Note: the PDK is modified. The flow below ran on ASAP7 with modified .lib files, in which the cells' delays, pin capacitances and power were randomly rescaled. The results are therefore not those of the original ASAP7. The other PDK files (.lef, .gds, wire RC) are unchanged.

**config.mk**
```make
export PLATFORM = asap7
export DESIGN_NAME = return_address_stack
export DESIGN_NICKNAME = d
export VERILOG_FILES = /design/src/rtl/return_address_stack.sv
export SDC_FILE = /design/constraint.sdc
export NUM_CORES = 1
export LEC_CHECK = 0
export ABC_AREA = 1
export BC_NLDM_LIB_FILES = /design/modified/asap7sc7p5t_AO_RVT_FF_nldm_211120.lib /design/modified/asap7sc7p5t_INVBUF_RVT_FF_nldm_220122.lib /design/modified/asap7sc7p5t_OA_RVT_FF_nldm_211120.lib /design/modified/asap7sc7p5t_SIMPLE_RVT_FF_nldm_211120.lib /design/modified/asap7sc7p5t_SEQ_RVT_FF_nldm_220123.lib
export BUFFER_PORTS_ARGS = -buffer_cell BUFx2_ASAP7_75t_R
export CORE_UTILIZATION = 55
export CORNER = BC
export CTS_BUF_LIST = BUFx8_ASAP7_75t_R BUFx16f_ASAP7_75t_R
export DETAILED_ROUTE_END_ITERATION = 16
export PLACE_DENSITY = 0.75
export SETUP_SLACK_MARGIN = 40.0
export SYNTH_ARGS = -nofsm -noshare
export SYNTH_HDL_FRONTEND = slang
export SYNTH_SLANG_ARGS = --single-unit
```
**constraint.sdc**
```tcl
# times in ps, capacitances in fF
create_clock -name clk -period 180 [get_ports clk]
set_input_delay 9 -clock clk [delete_from_list [all_inputs] [get_ports clk]]
set_output_delay 9 -clock clk [all_outputs]
set_load 1 [all_outputs]
```
**src/rtl/return_address_stack.sv**
```systemverilog
// Hardware call/return stack for the EX-stage next-address selector.
// CALL pushes a return address, RET pops it; top is valid in the pop cycle.
module return_address_stack #(
  parameter int unsigned ADDR_WIDTH = 32,
  parameter int unsigned DEPTH      = 16,
  parameter int unsigned PTR_WIDTH  = 4
) (
  input  logic                  clk,
  input  logic                  reset,
  input  logic                  push,
  input  logic                  pop,
  input  logic [ADDR_WIDTH-1:0] push_data,
  input  logic                  flush,
  input  logic                  clear_flags,
  output logic [ADDR_WIDTH-1:0] top,
  output logic [PTR_WIDTH:0]    count,
  output logic                  empty,
  output logic                  full,
  output logic                  overflow,
  output logic                  underflow
);

  localparam int unsigned CNT_W = PTR_WIDTH + 1;
  localparam logic [CNT_W-1:0] CNT_MAX = CNT_W'(DEPTH);
  localparam logic [CNT_W-1:0] CNT_ONE = CNT_W'(1);

  logic [ADDR_WIDTH-1:0] mem [DEPTH];

  logic [PTR_WIDTH-1:0] top_idx;
  logic [PTR_WIDTH-1:0] wr_idx;
  logic                 wr_en;
  logic [CNT_W-1:0]     count_n;
  logic                 ovf_evt;
  logic                 unf_evt;

  // Status decodes and top-of-stack read, all from registered state only.
  assign empty   = (count == '0);
  assign full    = (count == CNT_MAX);
  assign top_idx = PTR_WIDTH'(count - CNT_ONE);
  assign top     = empty ? '0 : mem[top_idx];

  // Next count, storage write and flag events; flush suppresses push/pop.
  always_comb begin
    wr_en   = 1'b0;
    wr_idx  = '0;
    count_n = count;
    ovf_evt = 1'b0;
    unf_evt = 1'b0;
    if (!flush) begin
      case ({push, pop})
        2'b10: begin
          if (full) begin
            ovf_evt = 1'b1;
          end else begin
            wr_en   = 1'b1;
            wr_idx  = count[PTR_WIDTH-1:0];
            count_n = count + CNT_ONE;
          end
        end
        2'b01: begin
          if (empty) begin
            unf_evt = 1'b1;
          end else begin
            count_n = count - CNT_ONE;
          end
        end
        2'b11: begin
          // Pop-then-push replaces the top in place; on empty it degrades to a push.
          wr_en = 1'b1;
          if (empty) begin
            wr_idx  = '0;
            count_n = CNT_ONE;
            unf_evt = 1'b1;
          end else begin
            wr_idx = top_idx;
          end
        end
        default: ;
      endcase
    end
  end

  // Count and sticky flags; a new event wins over clear_flags.
  always_ff @(posedge clk) begin
    if (reset) begin
      count     <= '0;
      overflow  <= 1'b0;
      underflow <= 1'b0;
    end else begin
      count     <= flush ? '0 : count_n;
      overflow  <= (overflow  & ~clear_flags) | ovf_evt;
      underflow <= (underflow & ~clear_flags) | unf_evt;
    end
  end

  // Storage is not reset; only count decides which entries are valid.
  always_ff @(posedge clk) begin
    if (wr_en && !reset) begin
      mem[wr_idx] <= push_data;
    end
  end

endmodule

```
**asap7_excerpts/config.mk**
```make
# Excerpt of asap7/config.mk
# The design's config.mk overrides what is set with ?=.
export DONT_USE_CELLS          = *x1p*_ASAP7* *xp*_ASAP7*
export DONT_USE_CELLS          += SDF* ICG*
export IO_PLACER_H             ?= M4
export IO_PLACER_V             ?= M5
export MIN_ROUTING_LAYER       ?= M2
export MIN_CLK_ROUTING_LAYER   ?= M4
export MAX_ROUTING_LAYER       ?= M7
```
**asap7_excerpts/tech.lef**
```lef
# Excerpt of asap7/lef/asap7_tech_1x_201209.lef
LAYER M1
  TYPE ROUTING ;
  DIRECTION VERTICAL ;
  PITCH 0.036 ;
  WIDTH 0.018 ;
END M1
LAYER M2
  TYPE ROUTING ;
  DIRECTION HORIZONTAL ;
  WIDTH 0.018 ;
  PITCH 0.045 0.036 ;
END M2
LAYER M3
  TYPE ROUTING ;
  DIRECTION VERTICAL ;
  PITCH 0.036 ;
  WIDTH 0.018 ;
END M3
LAYER M4
  TYPE ROUTING ;
  DIRECTION HORIZONTAL ;
  PITCH 0.048 ;
  WIDTH 0.024 ;
END M4
LAYER M5
  TYPE ROUTING ;
  DIRECTION VERTICAL ;
  PITCH 0.048 ;
  WIDTH 0.024 ;
END M5
LAYER M6
  TYPE ROUTING ;
  DIRECTION HORIZONTAL ;
  PITCH 0.064 ;
  WIDTH 0.032 ;
END M6
LAYER M7
  TYPE ROUTING ;
  DIRECTION VERTICAL ;
  PITCH 0.064 ;
  WIDTH 0.032 ;
  TYPE ROUTING ;
  DIRECTION VERTICAL ;
END M7
# Excerpt of asap7/lef/asap7sc7p5t_28_R_1x_220121a.lef
SITE asap7sc7p5t
  CLASS CORE ;
  SIZE 0.054 BY 0.270 ;
END asap7sc7p5t
```
**asap7_excerpts/setRC.tcl**
```tcl
# Excerpt of asap7/setRC.tcl
# kohm/um and fF/um, for estimates until the routed wires are extracted.
set_layer_rc -layer M2 -resistance 4.62311E-02 -capacitance 1.84542E-01
set_layer_rc -layer M3 -resistance 3.63251E-02 -capacitance 1.53955E-01
set_layer_rc -layer M4 -resistance 2.03083E-02 -capacitance 1.89434E-01
set_layer_rc -layer M5 -resistance 1.93005E-02 -capacitance 1.71593E-01
set_layer_rc -layer M6 -resistance 1.18619E-02 -capacitance 1.76146E-01
set_layer_rc -layer M7 -resistance 1.25311E-02 -capacitance 1.47030E-01
set_wire_rc -signal -resistance 3.23151E-02 -capacitance 1.73323E-01
set_wire_rc -clock -resistance 5.13971E-02 -capacitance 1.44549E-01
```
**asap7_excerpts/modified/cells.lib**
```liberty
/* modified .lib: these are not the original PDK's values */
/* An excerpt, not the whole library; the values are the modified ones that the flow read. It holds,
   for a selection of cell families, the type with the most instances after synthesis (run 1). It
   also covers part of the worst setup path after layout (run 1). Some of that path's arcs have
   their delay table, with only the index points near the path's slews and loads. Where several
   tables fit an arc's edges, the slowest sets its delay; tables that set no delay on this path are
   left out. Further tables are examples, with their first few index points only. All files have the
   units and conditions of the first. Everything else is left out. */
/* /design/modified/asap7sc7p5t_AO_RVT_FF_nldm_211120.lib (modified) */
library (asap7sc7p5t_AO_RVT_FF_nldm_211120) {
  delay_model : table_lookup;
  capacitive_load_unit (1,ff);
  leakage_power_unit : "1pW";
  time_unit : "1ps";
  voltage_unit : "1V";
  nom_voltage : 0.77;
  lu_table_template (delay_template_7x7_x1) {
    variable_1 : input_net_transition;
    variable_2 : total_output_net_capacitance;
  }
  power_lut_template (power_template_7x7_x1) {
    variable_1 : input_transition_time;
    variable_2 : total_output_net_capacitance;
  }
  cell (AOI21x1_ASAP7_75t_R) {
    area : 0.11664;
    leakage_power () {
      value : 66.2499;
    }
    pin (Y) {
      direction : output;
      function : "(!A1 * !B) + (!A2 * !B)";
      max_capacitance : 23.04;
      internal_power () {
        related_pin : "B";
        when : "(!A1 * !A2)";
        rise_power (power_template_7x7_x1) {
          index_1 ("5, 10");
          index_2 ("0.36, 0.72");
          values ( \
            "0.201376, 0.204341", \
            "0.197987, 0.199632" \
          );
        }
      }
    }
    pin (A1) {
      direction : input;
      capacitance : 0.867853;
      rise_capacitance : 0.856296;
      fall_capacitance : 0.867853;
    }
    pin (A2) {
      direction : input;
      capacitance : 0.762839;
      rise_capacitance : 0.762188;
      fall_capacitance : 0.762839;
    }
    pin (B) {
      direction : input;
      capacitance : 0.869134;
      rise_capacitance : 0.869134;
      fall_capacitance : 0.867391;
    }
  }
  cell (AOI22x1_ASAP7_75t_R) {
    area : 0.1458;
    pin (Y) {
      direction : output;
      function : "(!A1 * !B1) + (!A1 * !B2) + (!A2 * !B1) + (!A2 * !B2)";
      max_capacitance : 46.08;
      timing () {
        related_pin : "B1";
        timing_sense : negative_unate;
        timing_type : combinational;
        when : "(!A1 * A2 * B2)";
        cell_rise (delay_template_7x7_x1) {
          index_1 ("10, 20, 40");
          index_2 ("1.44, 2.88, 5.76");
          values ( \
            "8.46049, 10.9864, 15.9693", \
            "10.0263, 12.6253, 17.6249", \
            "12.3761, 15.4158, 20.8098" \
          );
        }
      }
    }
    pin (A1) {
      direction : input;
      capacitance : 0.839237;
      rise_capacitance : 0.839237;
      fall_capacitance : 0.827344;
    }
    pin (A2) {
      direction : input;
      capacitance : 0.934472;
      rise_capacitance : 0.934472;
      fall_capacitance : 0.934171;
    }
    pin (B1) {
      direction : input;
      capacitance : 0.772233;
      rise_capacitance : 0.771722;
      fall_capacitance : 0.772233;
    }
    pin (B2) {
      direction : input;
      capacitance : 0.873992;
      rise_capacitance : 0.863765;
      fall_capacitance : 0.873992;
    }
  }
}
/* /design/modified/asap7sc7p5t_INVBUF_RVT_FF_nldm_220122.lib (modified) */
library (asap7sc7p5t_INVBUF_RVT_FF_nldm_211120) {
  lu_table_template (delay_template_7x7_x1) {
    variable_1 : input_net_transition;
    variable_2 : total_output_net_capacitance;
  }
  power_lut_template (power_template_7x7_x1) {
    variable_1 : input_transition_time;
    variable_2 : total_output_net_capacitance;
  }
  cell (BUFx2_ASAP7_75t_R) {
    area : 0.0729;
    leakage_power () {
      value : 77.411;
    }
    pin (Y) {
      direction : output;
      function : "A";
      max_capacitance : 92.16;
    }
    pin (A) {
      direction : input;
      capacitance : 0.559731;
      rise_capacitance : 0.559731;
      fall_capacitance : 0.559405;
    }
  }
  cell (BUFx6f_ASAP7_75t_R) {
    area : 0.1458;
    pin (Y) {
      direction : output;
      function : "A";
      max_capacitance : 184.32;
      timing () {
        related_pin : "A";
        timing_sense : positive_unate;
        timing_type : combinational;
        cell_fall (delay_template_7x7_x1) {
          index_1 ("10, 20, 40");
          index_2 ("2.88, 5.76");
          values ( \
            "13.0978, 14.6844", \
            "16.1118, 17.723", \
            "20.4376, 22.1382" \
          );
        }
      }
    }
    pin (A) {
      direction : input;
      capacitance : 1.29317;
      rise_capacitance : 1.29317;
      fall_capacitance : 1.28973;
    }
  }
  cell (INVx1_ASAP7_75t_R) {
    area : 0.04374;
    leakage_power () {
      value : 24.4622;
    }
    pin (Y) {
      direction : output;
      function : "!A";
      max_capacitance : 46.08;
      internal_power () {
        related_pin : "A";
        rise_power (power_template_7x7_x1) {
          index_1 ("5, 10");
          index_2 ("0.72, 1.44");
          values ( \
            "0.129575, 0.13345", \
            "0.124758, 0.12709" \
          );
        }
      }
    }
    pin (A) {
      direction : input;
      capacitance : 0.567484;
      rise_capacitance : 0.567453;
      fall_capacitance : 0.567484;
    }
  }
  cell (INVx4_ASAP7_75t_R) {
    area : 0.08748;
    pin (Y) {
      direction : output;
      function : "!A";
      max_capacitance : 184.32;
      timing () {
        related_pin : "A";
        timing_sense : negative_unate;
        timing_type : combinational;
        cell_fall (delay_template_7x7_x1) {
          index_1 ("10, 20");
          index_2 ("5.76, 11.52, 23.04");
          values ( \
            "7.20417, 10.3872, 16.6353", \
            "9.14883, 13.1375, 19.5293" \
          );
        }
      }
    }
    pin (A) {
      direction : input;
      capacitance : 2.15244;
      rise_capacitance : 2.15244;
      fall_capacitance : 2.14938;
    }
  }
}
/* /design/modified/asap7sc7p5t_OA_RVT_FF_nldm_211120.lib (modified) */
library (asap7sc7p5t_OA_RVT_FF_nldm_211120) {
  lu_table_template (delay_template_7x7_x1) {
    variable_1 : input_net_transition;
    variable_2 : total_output_net_capacitance;
  }
  cell (OA21x2_ASAP7_75t_R) {
    area : 0.10206;
    leakage_power () {
      value : 92.3465;
    }
    pin (Y) {
      direction : output;
      function : "(A1 * B) + (A2 * B)";
      max_capacitance : 92.16;
      timing () {
        related_pin : "A1";
        timing_sense : positive_unate;
        timing_type : combinational;
        cell_rise (delay_template_7x7_x1) {
          index_1 ("5, 10, 20");
          index_2 ("1.44, 2.88");
          values ( \
            "16.8847, 19.6166", \
            "18.4624, 21.195", \
            "21.4873, 24.1917" \
          );
        }
      }
    }
    pin (A1) {
      direction : input;
      capacitance : 0.451401;
      rise_capacitance : 0.445388;
      fall_capacitance : 0.451401;
    }
    pin (A2) {
      direction : input;
      capacitance : 0.473398;
      rise_capacitance : 0.473398;
      fall_capacitance : 0.473347;
    }
    pin (B) {
      direction : input;
      capacitance : 0.464514;
      rise_capacitance : 0.464514;
      fall_capacitance : 0.459354;
    }
  }
}
/* /design/modified/asap7sc7p5t_SIMPLE_RVT_FF_nldm_211120.lib (modified) */
library (asap7sc7p5t_SIMPLE_RVT_FF_nldm_250407) {
  lu_table_template (delay_template_7x7) {
    variable_1 : input_net_transition;
    variable_2 : total_output_net_capacitance;
  }
  cell (AND3x1_ASAP7_75t_R) {
    area : 0.08748;
    cell_leakage_power : 39.979;
    leakage_power () {
      value : 39.979;
    }
    pin (Y) {
      direction : output;
      function : "(A * B * C)";
      max_capacitance : 46.08;
      timing () {
        related_pin : "A";
        timing_sense : positive_unate;
        timing_type : combinational;
        cell_rise (delay_template_7x7) {
          index_1 ("5, 10");
          index_2 ("0.72, 1.44, 2.88");
          values ( \
            "16.5154, 19.1996, 23.783", \
            "17.8321, 20.5013, 25.0776" \
          );
        }
      }
    }
    pin (A) {
      direction : input;
      capacitance : 0.614123;
      rise_capacitance : 0.613277;
      fall_capacitance : 0.614123;
    }
    pin (B) {
      direction : input;
      capacitance : 0.5757;
      rise_capacitance : 0.5757;
      fall_capacitance : 0.565199;
    }
    pin (C) {
      direction : input;
      capacitance : 0.606692;
      rise_capacitance : 0.606692;
      fall_capacitance : 0.595469;
    }
  }
  cell (NAND2x1_ASAP7_75t_R) {
    area : 0.08748;
    cell_leakage_power : 54.0369;
    leakage_power () {
      value : 54.0369;
    }
    pin (Y) {
      direction : output;
      function : "(!A) + (!B)";
      max_capacitance : 46.08;
    }
    pin (A) {
      direction : input;
      capacitance : 0.981872;
      rise_capacitance : 0.981872;
      fall_capacitance : 0.951232;
    }
    pin (B) {
      direction : input;
      capacitance : 0.9833;
      rise_capacitance : 0.981835;
      fall_capacitance : 0.9833;
    }
  }
  cell (NAND2x2_ASAP7_75t_R) {
    area : 0.1458;
    pin (Y) {
      direction : output;
      function : "(!A) + (!B)";
      max_capacitance : 92.16;
      timing () {
        related_pin : "B";
        timing_sense : negative_unate;
        timing_type : combinational;
        cell_rise (delay_template_7x7) {
          index_1 ("10, 20, 40, 80");
          index_2 ("2.88, 5.76, 11.52");
          values ( \
            "7.73226, 10.8197, 16.8151", \
            "9.9829, 13.4119, 19.4271", \
            "13.1693, 17.6702, 24.7205", \
            "17.8627, 23.7724, 33.0373" \
          );
        }
      }
    }
    pin (A) {
      direction : input;
      capacitance : 1.91017;
      rise_capacitance : 1.91017;
      fall_capacitance : 1.85293;
    }
    pin (B) {
      direction : input;
      capacitance : 2.0218;
      rise_capacitance : 2.01833;
      fall_capacitance : 2.0218;
    }
  }
  cell (NOR2x1_ASAP7_75t_R) {
    area : 0.08748;
    cell_leakage_power : 44.038;
    leakage_power () {
      value : 44.038;
    }
    pin (Y) {
      direction : output;
      function : "(!A * !B)";
      max_capacitance : 46.08;
    }
    pin (A) {
      direction : input;
      capacitance : 0.762608;
      rise_capacitance : 0.736925;
      fall_capacitance : 0.762608;
    }
    pin (B) {
      direction : input;
      capacitance : 0.772933;
      rise_capacitance : 0.772933;
      fall_capacitance : 0.771561;
    }
  }
  cell (NOR2x2_ASAP7_75t_R) {
    area : 0.1458;
    pin (Y) {
      direction : output;
      function : "(!A * !B)";
      max_capacitance : 92.16;
      timing () {
        related_pin : "A";
        timing_sense : negative_unate;
        timing_type : combinational;
        cell_rise (delay_template_7x7) {
          index_1 ("5, 10");
          index_2 ("5.76, 11.52");
          values ( \
            "14.0256, 22.3668", \
            "15.4725, 23.8402" \
          );
        }
      }
    }
    pin (A) {
      direction : input;
      capacitance : 1.47582;
      rise_capacitance : 1.42715;
      fall_capacitance : 1.47582;
    }
    pin (B) {
      direction : input;
      capacitance : 1.55861;
      rise_capacitance : 1.55861;
      fall_capacitance : 1.55565;
    }
  }
  cell (OR4x1_ASAP7_75t_R) {
    area : 0.10206;
    cell_leakage_power : 38.2425;
    leakage_power () {
      value : 38.2425;
    }
    pin (Y) {
      direction : output;
      function : "(A) + (B) + (C) + (D)";
      max_capacitance : 46.08;
      timing () {
        related_pin : "A";
        timing_sense : positive_unate;
        timing_type : combinational;
        cell_rise (delay_template_7x7) {
          index_1 ("5, 10, 20");
          index_2 ("0.72, 1.44");
          values ( \
            "8.65943, 10.4474", \
            "9.89671, 11.6868", \
            "11.6023, 13.428" \
          );
        }
      }
    }
    pin (A) {
      direction : input;
      capacitance : 0.427005;
      rise_capacitance : 0.427005;
      fall_capacitance : 0.425997;
    }
    pin (B) {
      direction : input;
      capacitance : 0.398869;
      rise_capacitance : 0.391394;
      fall_capacitance : 0.398869;
    }
    pin (C) {
      direction : input;
      capacitance : 0.398017;
      rise_capacitance : 0.389783;
      fall_capacitance : 0.398017;
    }
    pin (D) {
      direction : input;
      capacitance : 0.409788;
      rise_capacitance : 0.400836;
      fall_capacitance : 0.409788;
    }
  }
  cell (XOR2x2_ASAP7_75t_R) {
    area : 0.16038;
    cell_leakage_power : 164.029;
    leakage_power () {
      value : 164.029;
    }
    pin (Y) {
      direction : output;
      function : "(A * !B) + (!A * B)";
      max_capacitance : 92.16;
      timing () {
        related_pin : "A";
        timing_sense : non_unate;
        timing_type : combinational;
        cell_rise (delay_template_7x7) {
          index_1 ("5, 10");
          index_2 ("1.44, 2.88");
          values ( \
            "25.5833, 28.4465", \
            "27.2084, 30.0762" \
          );
        }
      }
    }
    pin (A) {
      direction : input;
      capacitance : 0.896243;
      rise_capacitance : 0.826847;
      fall_capacitance : 0.896243;
    }
    pin (B) {
      direction : input;
      capacitance : 0.973566;
      rise_capacitance : 0.973566;
      fall_capacitance : 0.96768;
    }
  }
}
/* /design/modified/asap7sc7p5t_SEQ_RVT_FF_nldm_220123.lib (modified) */
library (asap7sc7p5t_SEQ_RVT_FF_nldm_220123) {
  lu_table_template (delay_template_7x7) {
    variable_1 : input_net_transition;
    variable_2 : total_output_net_capacitance;
  }
  power_lut_template (passive_power_template_7x1) {
    variable_1 : input_transition_time;
  }
  cell (DFFHQNx1_ASAP7_75t_R) {
    area : 0.2916;
    leakage_power () {
      value : 141.656;
    }
    pin (QN) {
      direction : output;
      function : "IQN";
      max_capacitance : 46.08;
    }
    pin (CLK) {
      direction : input;
      capacitance : 0.50113;
      rise_capacitance : 0.496751;
      fall_capacitance : 0.50113;
      internal_power () {
        when : "(!D * !QN)";
        fall_power (passive_power_template_7x1) {
          index_1 ("5, 10, 20");
          values ( \
            "0.437963, 0.434428, 0.431281" \
          );
        }
      }
    }
    pin (D) {
      direction : input;
      capacitance : 0.596496;
      rise_capacitance : 0.596496;
      fall_capacitance : 0.594486;
    }
    ff (IQN,IQNN) {
      clocked_on : "CLK";
      next_state : "!D";
    }
  }
  cell (DFFHQNx2_ASAP7_75t_R) {
    area : 0.30618;
    pin (QN) {
      direction : output;
      function : "IQN";
      max_capacitance : 92.16;
      timing () {
        related_pin : "CLK";
        timing_sense : non_unate;
        timing_type : rising_edge;
        cell_fall (delay_template_7x7) {
          index_1 ("10, 20");
          index_2 ("2.88, 5.76, 11.52, 23.04");
          values ( \
            "38.2513, 43.7314, 51.9554, 65.242", \
            "40.5475, 46.027, 54.2515, 67.5385" \
          );
        }
      }
    }
    pin (CLK) {
      direction : input;
      capacitance : 0.501081;
      rise_capacitance : 0.496718;
      fall_capacitance : 0.501081;
    }
    pin (D) {
      direction : input;
      capacitance : 0.596691;
      rise_capacitance : 0.596691;
      fall_capacitance : 0.594655;
    }
    ff (IQN,IQNN) {
      clocked_on : "CLK";
      next_state : "!D";
    }
  }
}
```
Results with the modified .lib:
# Use of the excerpt's cells after synthesis (run 1)
synth_cells_by_type:
  columns: ["lib_cell", "n", "area_um2"]
  rows:
  - ["AOI21x1", 1142, 133.203]
  - ["INVx1", 585, 25.588]
  - ["DFFHQNx1", 519, 151.340]
  - ["BUFx2", 201, 14.653]
  - ["AOI22x1", 92, 13.414]
  - ["NAND2x1", 91, 7.961]
  - ["OA21x2", 64, 6.532]
  - ["NOR2x1", 52, 4.549]
  - ["BUFx6f", 24, 3.499]
  - ["NOR2x2", 19, 2.770]
  - ["NAND2x2", 12, 1.750]
  - ["AND3x1", 4, 0.350]
  - ["XOR2x2", 2, 0.321]
  - ["OR4x1", 1, 0.102]
  - ["types not in the excerpt (18)", 313, 37.602]
  - ["all cells", 3121, 403.633]

# Worst setup path after layout (run 1), arc by arc
# Loads are pin plus wire capacitance. Wire resistance can move a delay away from a plain table lookup.
layout_launch:
  path_kind: "reg2out"
  launch_clock_arrival_ps: 74.8
layout_path_arcs:
  columns: ["lib_cell", "arc", "edges", "input_wire_delay_ps", "input_slew_ps", "fanout", "load_cap_fF", "arc_delay_ps", "out_arrival_ps"]
  rows:
  - ["DFFHQNx2", "CLK -> QN", "rise -> fall", 0.0, 14.3, 6, 6.36, 45.4, 120.2]
  - ["NAND2x2", "B -> Y", "fall -> rise", 0.4, 25.9, 4, 5.30, 13.9, 134.5]
  - ["INVx4", "A -> Y", "rise -> fall", 0.4, 18.5, 6, 8.59, 10.4, 145.2]
  - ["BUFx6f", "A -> Y", "fall -> fall", 0.7, 15.0, 2, 2.51, 14.3, 160.3]
  - ["NOR2x2", "A -> Y", "fall -> rise", 0.3, 5.7, 6, 9.78, 19.4, 180.0]
  - ["BUFx6f", "A -> Y", "rise -> rise", 0.4, 38.8, 7, 10.41, 20.2, 200.6]
  - ["BUFx6f", "A -> Y", "rise -> rise", 1.0, 16.4, 2, 2.81, 13.9, 215.4]
  - ["AOI22x1", "A1 -> Y", "rise -> fall", 0.7, 6.8, 1, 0.87, 4.5, 220.7]
  - ["AOI22x1", "B1 -> Y", "fall -> rise", 0.1, 12.6, 1, 1.72, 9.3, 230.1]
  - ["NAND2x1", "B -> Y", "rise -> fall", 0.3, 12.3, 1, 2.05, 7.5, 237.8]
  - ["AOI21x1", "A1 -> Y", "fall -> rise", 0.4, 11.3, 1, 3.27, 9.9, 248.0]
  - ["BUFx3", "A -> Y", "rise -> rise", 1.4, 18.3, 1, 1.24, 14.8, 264.2]
layout_capture:
  arrival_ps: 264.4
  required_time_ps: 171.0
  setup_slack_ps: -93.4

Results with the modified .lib:
==> impl_metrics.toml, run 1 <==
[logic_synthesis]
synth_comb_area_leader = "compound AO/OA/AOI/OAI gates"
ys_warn_count = 1
syn_area_per_cell_sq_um = 0.129
ys_seq_area_share_pct = 37.5
synth_fa_ha_area_share_pct = 0
synthSimpleGateAreaFrac_pct = 4.57
syn_inst = 3121
synth_xor_area_share_pct = 0.0795
ys_ff_latch = 519
synthesis.nets = 3159
syn_area_sq_um = 404
synth_top_flop_cell = "DFFHQNx1"
synth_cell_types = 32
postSynth.asyncResetShare_pct = 0
synth_compound_area_share_pct = 45.4

[grt]
grt_use_total_pct = 15.0
grt_max_degree = 39
grt_pass1_wl_mm = 16.0
grt_pass1_vias = 27160
grt-ovfl-total = 0

[status]
status = "finished, violations left"
violations = "negative setup slack"

[critical_path]
cp_cell_sequence = "NAND2x2 > INVx4 > BUFx6f > NOR2x2 > BUFx6f > BUFx6f > AOI22x1 > AOI22x1 > NAND2x1 > AOI21x1 > BUFx3"
cp_top_family = "buffers and inverters"
timing.rr.end = "mem[10][13]$_DFFE_PP_"
crit_buf_inv = 5
endpoint_kind = "output pin"
crit_path_start_kind = "register"
worstSetupPathType = "reg -> out"
r2r.worst_path.cells = 14
cp_max_fo = 7
arrival_ps = 264
critical_path_required_ps = 171
critical_path.max_stage_delay_ps = 45
reg2reg_from = "count[0]$_SDFFE_PP0P_"
cpMostUsedCell = "BUFx6f"
r2r_slack_ps = -62
cpMaxStageDelayCell = "DFFHQNx2"

[drt]
final_antenna_net_count = 0
wl_per_cell_um = 3.12
drt_wl_total_mm = 11.7
first_iter_violations = 534
drc = 0
dr.pass1.iters = 4
vias_per_cell = 8.46
vias = 31847

[final_layout]
drive_gt1_share_pct = 22.9
multi_input_area_sq_um = 203
final_cells = 3766
register_area_sq_um = 151
antennaDiodeCount = 0
final.fill_count = 3407
final_common_cell = "AOI21x1"
nNetsFinal = 3531
areaGrowthSynthToFinish_pct = 17.5
final_cell_mix = "1142 x AOI21x1, 583 x INVx1, 516 x DFFHQNx1"

[cts]
clock-root-buffer = "BUFx8"
cts.reportedPaths.clkPinSlew_ps = 16
clk_latency_ps = 75
htree_levels = 1
cts.sinks = 519
clock_path_buffers = 3
cts_buffers = 28
cts_tree = "done"

[timing]
slew_violations = 0
hold_viol_final = 0
fin_crit_sh_pct = 152
worst_slack_ps = -93.4
relSlewSlack_pct = 58.9
setup_viol = 555
worst_pin_slew_ps = 131
min_period_ps = 273
rsz0062_at_grt = "true"
clock_skew_ps = 6.12
max_freq_mhz = 3660

[hold_path]
hp-class = "in -> reg"
holdPathStages = 5
worstHoldStart = "push_data[29]"
min_to = "mem[14][29]$_DFFE_PP_"

[placed_design]
place_inst = 3415
place.port_buffers = 78
place_congestion = 0.594
post-place-ws_ps = -21.0
hpwl_mm = 7.05

[floorplan]
die_x_um = 29.1
rows = 100
num_io_pins = 79
initial_core_util_pct = 55.3
die-area_sq_um = 846
core_sq_um = 730
fp.dieH_um = 29.1

[pwr]
p_per_area_mw_per_mm2 = 19500
irDropWorstVdd_mv = 10.8
p_leak_nw = 281

[job]
drv_cap = 0
## repair_timing
item | CTS | global route
setup buffers | 20 | 59
hold buffers | 144 | 0
gates cloned | 29 | 47
endpoints found under the hold margin | 519 | 0
setup endpoints to repair | 560 | 560
resized for setup | 160 | 200
pin swaps | 29 | 51
## routing by layer
| metal | track usage [%] | routed length [um] | up-vias |
|---|---|---|---|
| M1 | - | - | 11074 |
| M2 | 35.4 | 3630 | 17604 |
| M3 | 32.0 | 5810 | 2892 |
| M4 | 3.26 | 2000 | 273 |
| M5 | 2.01 | 302 | 4 |
| M6 | 0 | 5 | 0 |
| M7 | 0 | 0 | - |
## per-stage QoR
stage               utilization [%]  total power [W]  cell area, sq um  setup TNS, ps  hold slack [ps]
floorplan                         -          0.00529               406          -3833             12.9
global placement               57.8          0.00580               422          -6583             30.6
detailed placement             57.8          0.00586               422          -7965             31.1
CTS                            62.6          0.00901               457         -16932            0.174
global route                   64.9          0.00949               474         -32335            0.394
finish                         64.9          0.00927               474         -27805             4.41
## cells in the mapped netlist, types with 19 or more instances
| library cell | count | area [sq um] |
|---|---|---|
| AOI221x1 | 20 | 4.08 |
| BUFx6f | 24 | 3.50 |
| INVx1 | 585 | 25.6 |
| BUFx2 | 201 | 14.7 |
| OA21x2 | 64 | 6.53 |
| BUFx3 | 47 | 4.11 |
| AO21x1 | 72 | 6.30 |
| AOI21x1 | 1142 | 133 |
| DFFHQNx1 | 519 | 151 |
| AO22x1 | 96 | 12.6 |
| AOI22x1 | 92 | 13.4 |
| NAND2x1 | 91 | 7.96 |
| NOR2x2 | 19 | 2.77 |
| NOR2x1 | 52 | 4.55 |
## power by group
group	switching [W]	internal, W	total (W)	leakage [nW]
Sequential	0.000190	0.00315	0.00334	79.5
Combinational	0.00176	0.00108	0.00284	191
Clock	0.00161	0.00147	0.00309	10.0
Total	0.00356	0.00570	0.00927	281
## registers in the layout, summed over array words and instances (netlist names)
register and count:
underflow 1, count 5, mem 512, overflow 1
## worst max-delay path by stage
stage / startpoint / endpoint / slack, ps / cells after the start
6_report: count[0]$_SDFFE_PP0P_ / top[0] / -93 / 11
5_1_grt: count[0]$_SDFFE_PP0P_ / top[1] / -104 / 10
4_1_cts: count[0]$_SDFFE_PP0P_ / top[1] / -89 / 11
3_5_place_dp: count[0]$_SDFFE_PP0P_ / mem[1][27]$_DFFE_PP_ / -21 / 11
3_3_place_gp: count[0]$_SDFFE_PP0P_ / mem[0][27]$_DFFE_PP_ / -18 / 11
2_1_floorplan: count[1]$_SDFFE_PP0P_ / mem[1][1]$_DFFE_PP_ / -10 / 12
## layout make-up
type	count	area share, %
Clock buffer	37	2.19
Clock inverter	15	0.406
Inverter	593	5.60
Multi-Input combinational cell	1723	42.7
Sequential cell	519	31.9
Tap cell	251	1.54
Timing Repair Buffer	625	15.5
Timing Repair inverter	3	0.0830
## cell families after synthesis
logic type | after synthesis
xor+xnor | 2
simple gates | 185
flops | 519
buf+inv | 879
compound gates | 1536
## worst min-delay path: stages
cell and delay (ps):
BUFx2 10, BUFx2 12, BUFx2 13, INVx1 35, AOI21x1 10
Power figures use the tool's default switching activity.
==> run 2: changes to the inputs <==
--- a/config.mk
+++ b/config.mk
@@ -5,7 +5,6 @@
 export SDC_FILE = /design/constraint.sdc
 export NUM_CORES = 1
 export LEC_CHECK = 0
-export ABC_AREA = 1
 export BC_NLDM_LIB_FILES = /design/modified/asap7sc7p5t_AO_RVT_FF_nldm_211120.lib /design/modified/asap7sc7p5t_INVBUF_RVT_FF_nldm_220122.lib /design/modified/asap7sc7p5t_OA_RVT_FF_nldm_211120.lib /design/modified/asap7sc7p5t_SIMPLE_RVT_FF_nldm_211120.lib /design/modified/asap7sc7p5t_SEQ_RVT_FF_nldm_220123.lib
 export BUFFER_PORTS_ARGS = -buffer_cell BUFx2_ASAP7_75t_R
 export CORE_UTILIZATION = 55
Results with the modified .lib:
==> impl_metrics.toml, run 2 <==
[status]
status = "finished, violations left"
violations = "negative setup slack"

[final_layout]
design_area_sq_um = 424
reg.largest.list = "mem: 512 flops, count: 5 flops"
drive_gt1_share_pct = 52.0
top_register = "mem"
largest_register_ffs = 512
final_common_cell = "DFFHQNx1"
final_cells = 3054
nNetsFinal = 2889
final_cell_mix = "517 x DFFHQNx1, 380 x AO21x1, 268 x OA21x2"
antennaDiodeCount = 0
register_area_sq_um = 151
final.fill_count = 2671
areaGrowthSynthToFinish_pct = 23.5
multi_input_area_sq_um = 186

[pwr]
p_leak_nw = 300
p_per_area_mw_per_mm2 = 16700
irDropWorstVdd_mv = 9.00

[cts]
htree_levels = 1
clk_latency_ps = 74
cts.sinks = 519
cts_tree = "done"
cts_buffers = 27
clock-root-buffer = "BUFx8"
clock_path_buffers = 3
cts.reportedPaths.clkPinSlew_ps = 17

[logic_synthesis]
synth.most_common_cell = "DFFHQNx1"
syn_area_per_cell_sq_um = 0.138
synth_cell_types = 39
synthesis.nets = 2527
synth_top_area_share_pct = 44.0
synth_area_leaders = "DFFHQNx1 44%, AO21x1 9.7%, OA21x2 7.9%, NAND2x1 7.7%, NOR2x1 6.5%"
ys_ff_latch = 519
synth_top_flop_cell = "DFFHQNx1"
ys_seq_area_share_pct = 44.0
synthTopCellsByCount = "519 x DFFHQNx1, 380 x AO21x1, 301 x NAND2x1"
ys_warn_count = 1
syn_inst = 2489
yosys.area.top_type = "DFFHQNx1"
postSynth.asyncResetShare_pct = 0
syn_area_sq_um = 344

[drt]
m3_length_mm = 5.12
final_antenna_net_count = 0
wl_m2_mm = 3.19
vias_per_cell = 8.80
wl_per_cell_um = 3.35
vias = 26886
dr.pass1.iters = 4
first_iter_violations = 649
drc = 0
drt_wl_total_mm = 10.2
wl_m4_mm = 1.57

[critical_path]
crit_path_start_kind = "register"
critical_path_required_ps = 171
endpoint_kind = "output pin"
cp_max_fo = 48
worstSetupPathType = "reg -> out"
r2r_slack_ps = -99
arrival_ps = 293

[timing]
worst_pin_slew_ps = 80.0
setup_viol = 554
slew_violations = 0
relSlewSlack_pct = 75.0
hold_viol_final = 0
clock_skew_ps = 8.13
min_period_ps = 302
fin_setup_tns_ps = -43298
worst_slack_ps = -122
max_freq_mhz = 3310
fin_crit_sh_pct = 168
rsz0062_at_grt = "true"

[placed_design]
post-place-ws_ps = -51.7
place_inst = 2683
place.port_buffers = 78
hpwl_mm = 5.25
place_area_sq_um = 365
place_congestion = 0.583

[grt]
grt_pass1_vias = 22919
grt_use_total_pct = 14.9
grt_pass1_wl_mm = 13.6
grt-ovfl-total = 0
grt_max_degree = 49

[floorplan]
die_x_um = 27.0
fp.dieH_um = 27.0
num_io_pins = 79
die-area_sq_um = 729
core_sq_um = 620
rows = 92
initial_core_util_pct = 55.4

[hold_path]
hp-class = "in -> reg"

[job]
drv_cap = 0
==> run 2: cell count changes after synthesis, moves of 202 or more <==
cell     change
AO21x1     +308
AOI21x1   -1125
INVx1      -548
NAND2x1    +210
NOR2x1     +202
OA21x2     +203
==> run 2: cell type report <==
cell class,count,share of cell area [%]
clock buffers,33,2.29
clock inverters,15,0.313
inverters,38,0.429
multi-input cells,1689,43.8
flip-flops and latches,519,35.7
well taps,184,1.26
repair buffers,576,16.2
==> run 2: path summary, 6_finish.rpt <==
kind	from	to	cells past startpoint
setup / recovery	count[1]$_SDFFE_PP0P_	top[17]	8
hold / removal	push_data[13]	mem[2][13]$_DFFE_PP_	6
setup reg to reg	count[0]$_SDFFE_PP0P_	mem[13][23]$_DFFE_PP_	12
hold reg to reg	mem[10][4]$_DFFE_PP_	mem[10][4]$_DFFE_PP_	1
==> run 2: routing by layer <==
layer  GRT usage, %  up-vias  share of wire, %
M6                0        2             0.078
M3             31.5     2458                50
M7                0        -             0.049
M2             34.9    14755                31
M5             2.92        6               3.2
M4             2.93      303                15
M1                -     9362                 -
==> run 2: timing repair <==
action / 4_1_cts / 5_1_grt
gates cloned: 63 / 31
pin swaps: 35 / 33
gates resized for setup: 251 / 162
hold endpoints to repair: 519 / 0
hold buffers: 153 / 0
setup endpoints to repair: 560 / 560
setup buffers: 28 / 48
==> run 2: cells by family after synthesis <==
logic type	Yosys count	share of synthesized area, %
flip-flops	519	44.0
AO/OA/AOI/OAI	904	28.6
AND/OR/NAND/NOR	774	19.9
XOR/XNOR	3	0.140
buffers and inverters	289	7.30
==> run 2: power by group <==
| group | switching, W | internal, W | leakage [nW] |
|---|---|---|---|
| registers | 0.000174 | 0.00283 | 62.4 |
| clock network | 0.00154 | 0.00136 | 9.22 |
| logic | 0.000544 | 0.000623 | 228 |
| total | 0.00226 | 0.00481 | 300 |
==> run 2: through the flow <==
step	hold slack [ps]	util, %	power, W
after floorplan	4.22	-	0.00387
after global placement	24.1	58.9	0.00409
after detailed placement	23.9	58.9	0.00411
after CTS	0.0320	65.9	0.00700
after global routing	2.45	68.5	0.00721
final	3.61	68.5	0.00707
==> run 2: worst max-delay path, stage by stage, from the launching register on <==
cell      delay [ps]
DFFHQNx2          42
BUFx6f            19
BUFx12f           15
AND2x2            31
AO21x1            12
OA222x2           25
OAI22x1           11
OA211x2           26
BUFx3             14
==> run 3: changes to the inputs <==
--- a/config.mk
+++ b/config.mk
@@ -13,6 +13,7 @@
 export DETAILED_ROUTE_END_ITERATION = 16
 export PLACE_DENSITY = 0.75
 export SETUP_SLACK_MARGIN = 40.0
+export SKIP_CTS_REPAIR_TIMING = 1
 export SYNTH_ARGS = -nofsm -noshare
 export SYNTH_HDL_FRONTEND = slang
 export SYNTH_SLANG_ARGS = --single-unit
==> constraint.sdc (replaced) <==
# times in ps, capacitances in fF
create_clock -name clk -period 180 [get_ports clk]
set_input_delay 9 -clock clk [delete_from_list [all_inputs] [get_ports clk]]
set_output_delay 9 -clock clk [all_outputs]
set_load 10 [all_outputs]
Results with the modified .lib:
==> impl_metrics.toml, run 3 (synthesis results as in run 2) <==
[placed_design]
place.port_buffers = 78
place_area_sq_um = 355
hpwl_mm = 5.30
place_congestion = 0.586

[timing]
max_freq_mhz = 3370
clock_skew_ps = 6.99
min_period_ps = 297
rsz0062_at_grt = "true"
slew_violations = 0
setup_viol = 554
hold_viol_final = 0
worst_slack_ps = -117
fin_crit_sh_pct = 165
worst_pin_slew_ps = 82.7
fin_setup_tns_ps = -42009
relSlewSlack_pct = 74.2

[final_layout]
final_cell_mix = "517 x DFFHQNx1, 380 x AO21x1, 291 x NAND2x1"
antennaDiodeCount = 0
nNetsFinal = 2855
drive_gt1_share_pct = 45.6
largest_register_ffs = 512
design_area_sq_um = 408
reg.largest.list = "mem: 512 flops, count: 5 flops"
top_register = "mem"
areaGrowthSynthToFinish_pct = 18.8
final_common_cell = "DFFHQNx1"
final.fill_count = 2759

[cts]
cts.sinks = 519
cts_buffers = 27
htree_levels = 1
cts.reportedPaths.clkPinSlew_ps = 14
clock_path_buffers = 3
cts_tree = "done"
clk_latency_ps = 73
clock-root-buffer = "BUFx8"

[status]
status = "finished, violations left"
violations = "negative setup slack"

[grt]
grt_pass1_wl_mm = 12.0
grt_use_total_pct = 12.8
grt-ovfl-total = 0
grt_max_degree = 54
grt_pass1_vias = 20986

[critical_path]
crit_buf_inv = 5
cpMaxStageDelayCell = "DFFHQNx2"
r2r.worst_path.cells = 12
cp_top_family = "buffers and inverters"
arrival_ps = 288
critical_path.max_stage_delay_ps = 44
cp_max_fo = 15
critical_path_required_ps = 171
reg2reg_from = "count[1]$_SDFFE_PP0P_"
r2r_slack_ps = -90
endpoint_kind = "output pin"
crit_path_start_kind = "register"
timing.rr.end = "mem[0][10]$_DFFE_PP_"
worstSetupPathType = "reg -> out"
cp_cell_sequence = "BUFx6f > INVx2 > BUFx6f > BUFx3 > OA21x2 > AO21x1 > AO22x1 > OAI21x1 > AO32x1 > BUFx3"

[floorplan]
initial_core_util_pct = 55.4
die_x_um = 27.0
rows = 92
fp.dieH_um = 27.0
core_sq_um = 620
die-area_sq_um = 729
num_io_pins = 79

[drt]
first_iter_violations = 602
vias = 26014
drc = 0
vias_per_cell = 8.61
final_antenna_net_count = 0
drt_wl_total_mm = 9.43
dr.pass1.iters = 5
wl_per_cell_um = 3.12

[pwr]
p_leak_nw = 271
p_per_area_mw_per_mm2 = 17800
cell_internal_pwr_w = 0.00487
p_sw_w = 0.00240
combPwrFrac_pct = 18.3
pwr-share-clk_pct = 40.7
irDropWorstVdd_mv = 10.3
switching_share_pct = 33.0
seqPwrFrac_pct = 41.0

[hold_path]
worstHoldStart = "push"
min_to = "overflow$_SDFF_PP0_"
hp-class = "in -> reg"
holdPathStages = 6

[job]
drv_cap = 0
## run 3: layout make-up
class	count	area, sq um	area share [%]
inverter	38	1.82	0.447
clock buffer	33	9.86	2.42
clock inverter	16	1.85	0.454
sequential	519	151	37.1
tap	184	5.37	1.31
multi-input combinational	1690	177	43.3
timing repair buffer	541	61.3	15.0
## run 3: worst max path at each step
stage	startpoint	end	depth (start not counted)
4_1_cts	count[1]$_SDFFE_PP0P_	top[19]	9
5_1_grt	count[1]$_SDFFE_PP0P_	top[30]	8
2_1_floorplan	count[0]$_SDFFE_PP0P_	mem[15][3]$_DFFE_PP_	12
3_5_place_dp	count[1]$_SDFFE_PP0P_	mem[12][30]$_DFFE_PP_	10
6_report	count[0]$_SDFFE_PP0P_	top[6]	10
3_3_place_gp	count[0]$_SDFFE_PP0P_	mem[5][3]$_DFFE_PP_	8
## run 3: stage by stage
step / total power [W] / hold WS [ps] / util, % / instances / setup WS, ps
4_1_cts: 0.00701 / -57.2 / 59.3 / 2764 / -133
6_report: 0.00727 / 3.32 / 65.9 / 3021 / -117
5_1_grt: 0.00742 / 0.885 / 65.9 / 3021 / -128
2_1_floorplan: 0.00389 / 4.22 / - / 2489 / -42.7
3_5_place_dp: 0.00414 / 21.0 / 57.4 / 2715 / -59.5
3_3_place_gp: 0.00413 / 20.8 / 57.4 / 2715 / -57.7
## run 3: worst reg2reg max path: cells and delay by family (launching register included)
kind / cells / stage delay (ps)
AOI/OAI and AO/OA: 1 / 11
DFF: 1 / 44
and+or+nand+nor: 6 / 131
buffers and inverters: 5 / 79
## run 3: per-layer routing
layer | part of all wire, % | wire [um] | up-vias | global-route usage [%]
M7 | 0.074 | 7 | - | 0
M6 | 0 | 0 | 2 | 0
M5 | 2.2 | 206 | 4 | 1.65
M4 | 15 | 1380 | 189 | 2.67
M3 | 50 | 4690 | 2107 | 26.4
M2 | 33 | 3150 | 14415 | 31.3
M1 | - | - | 9297 | -
## run 3: power by group through the flow
stage / logic (W) / registers, W / clock network, W
floorplan: 0.000861 / 0.00303 / 0
global placement: 0.00108 / 0.00305 / 0
detailed placement: 0.00109 / 0.00305 / 0
CTS: 0.00110 / 0.00296 / 0.00295
global route: 0.00137 / 0.00299 / 0.00306
finish: 0.00133 / 0.00298 / 0.00296
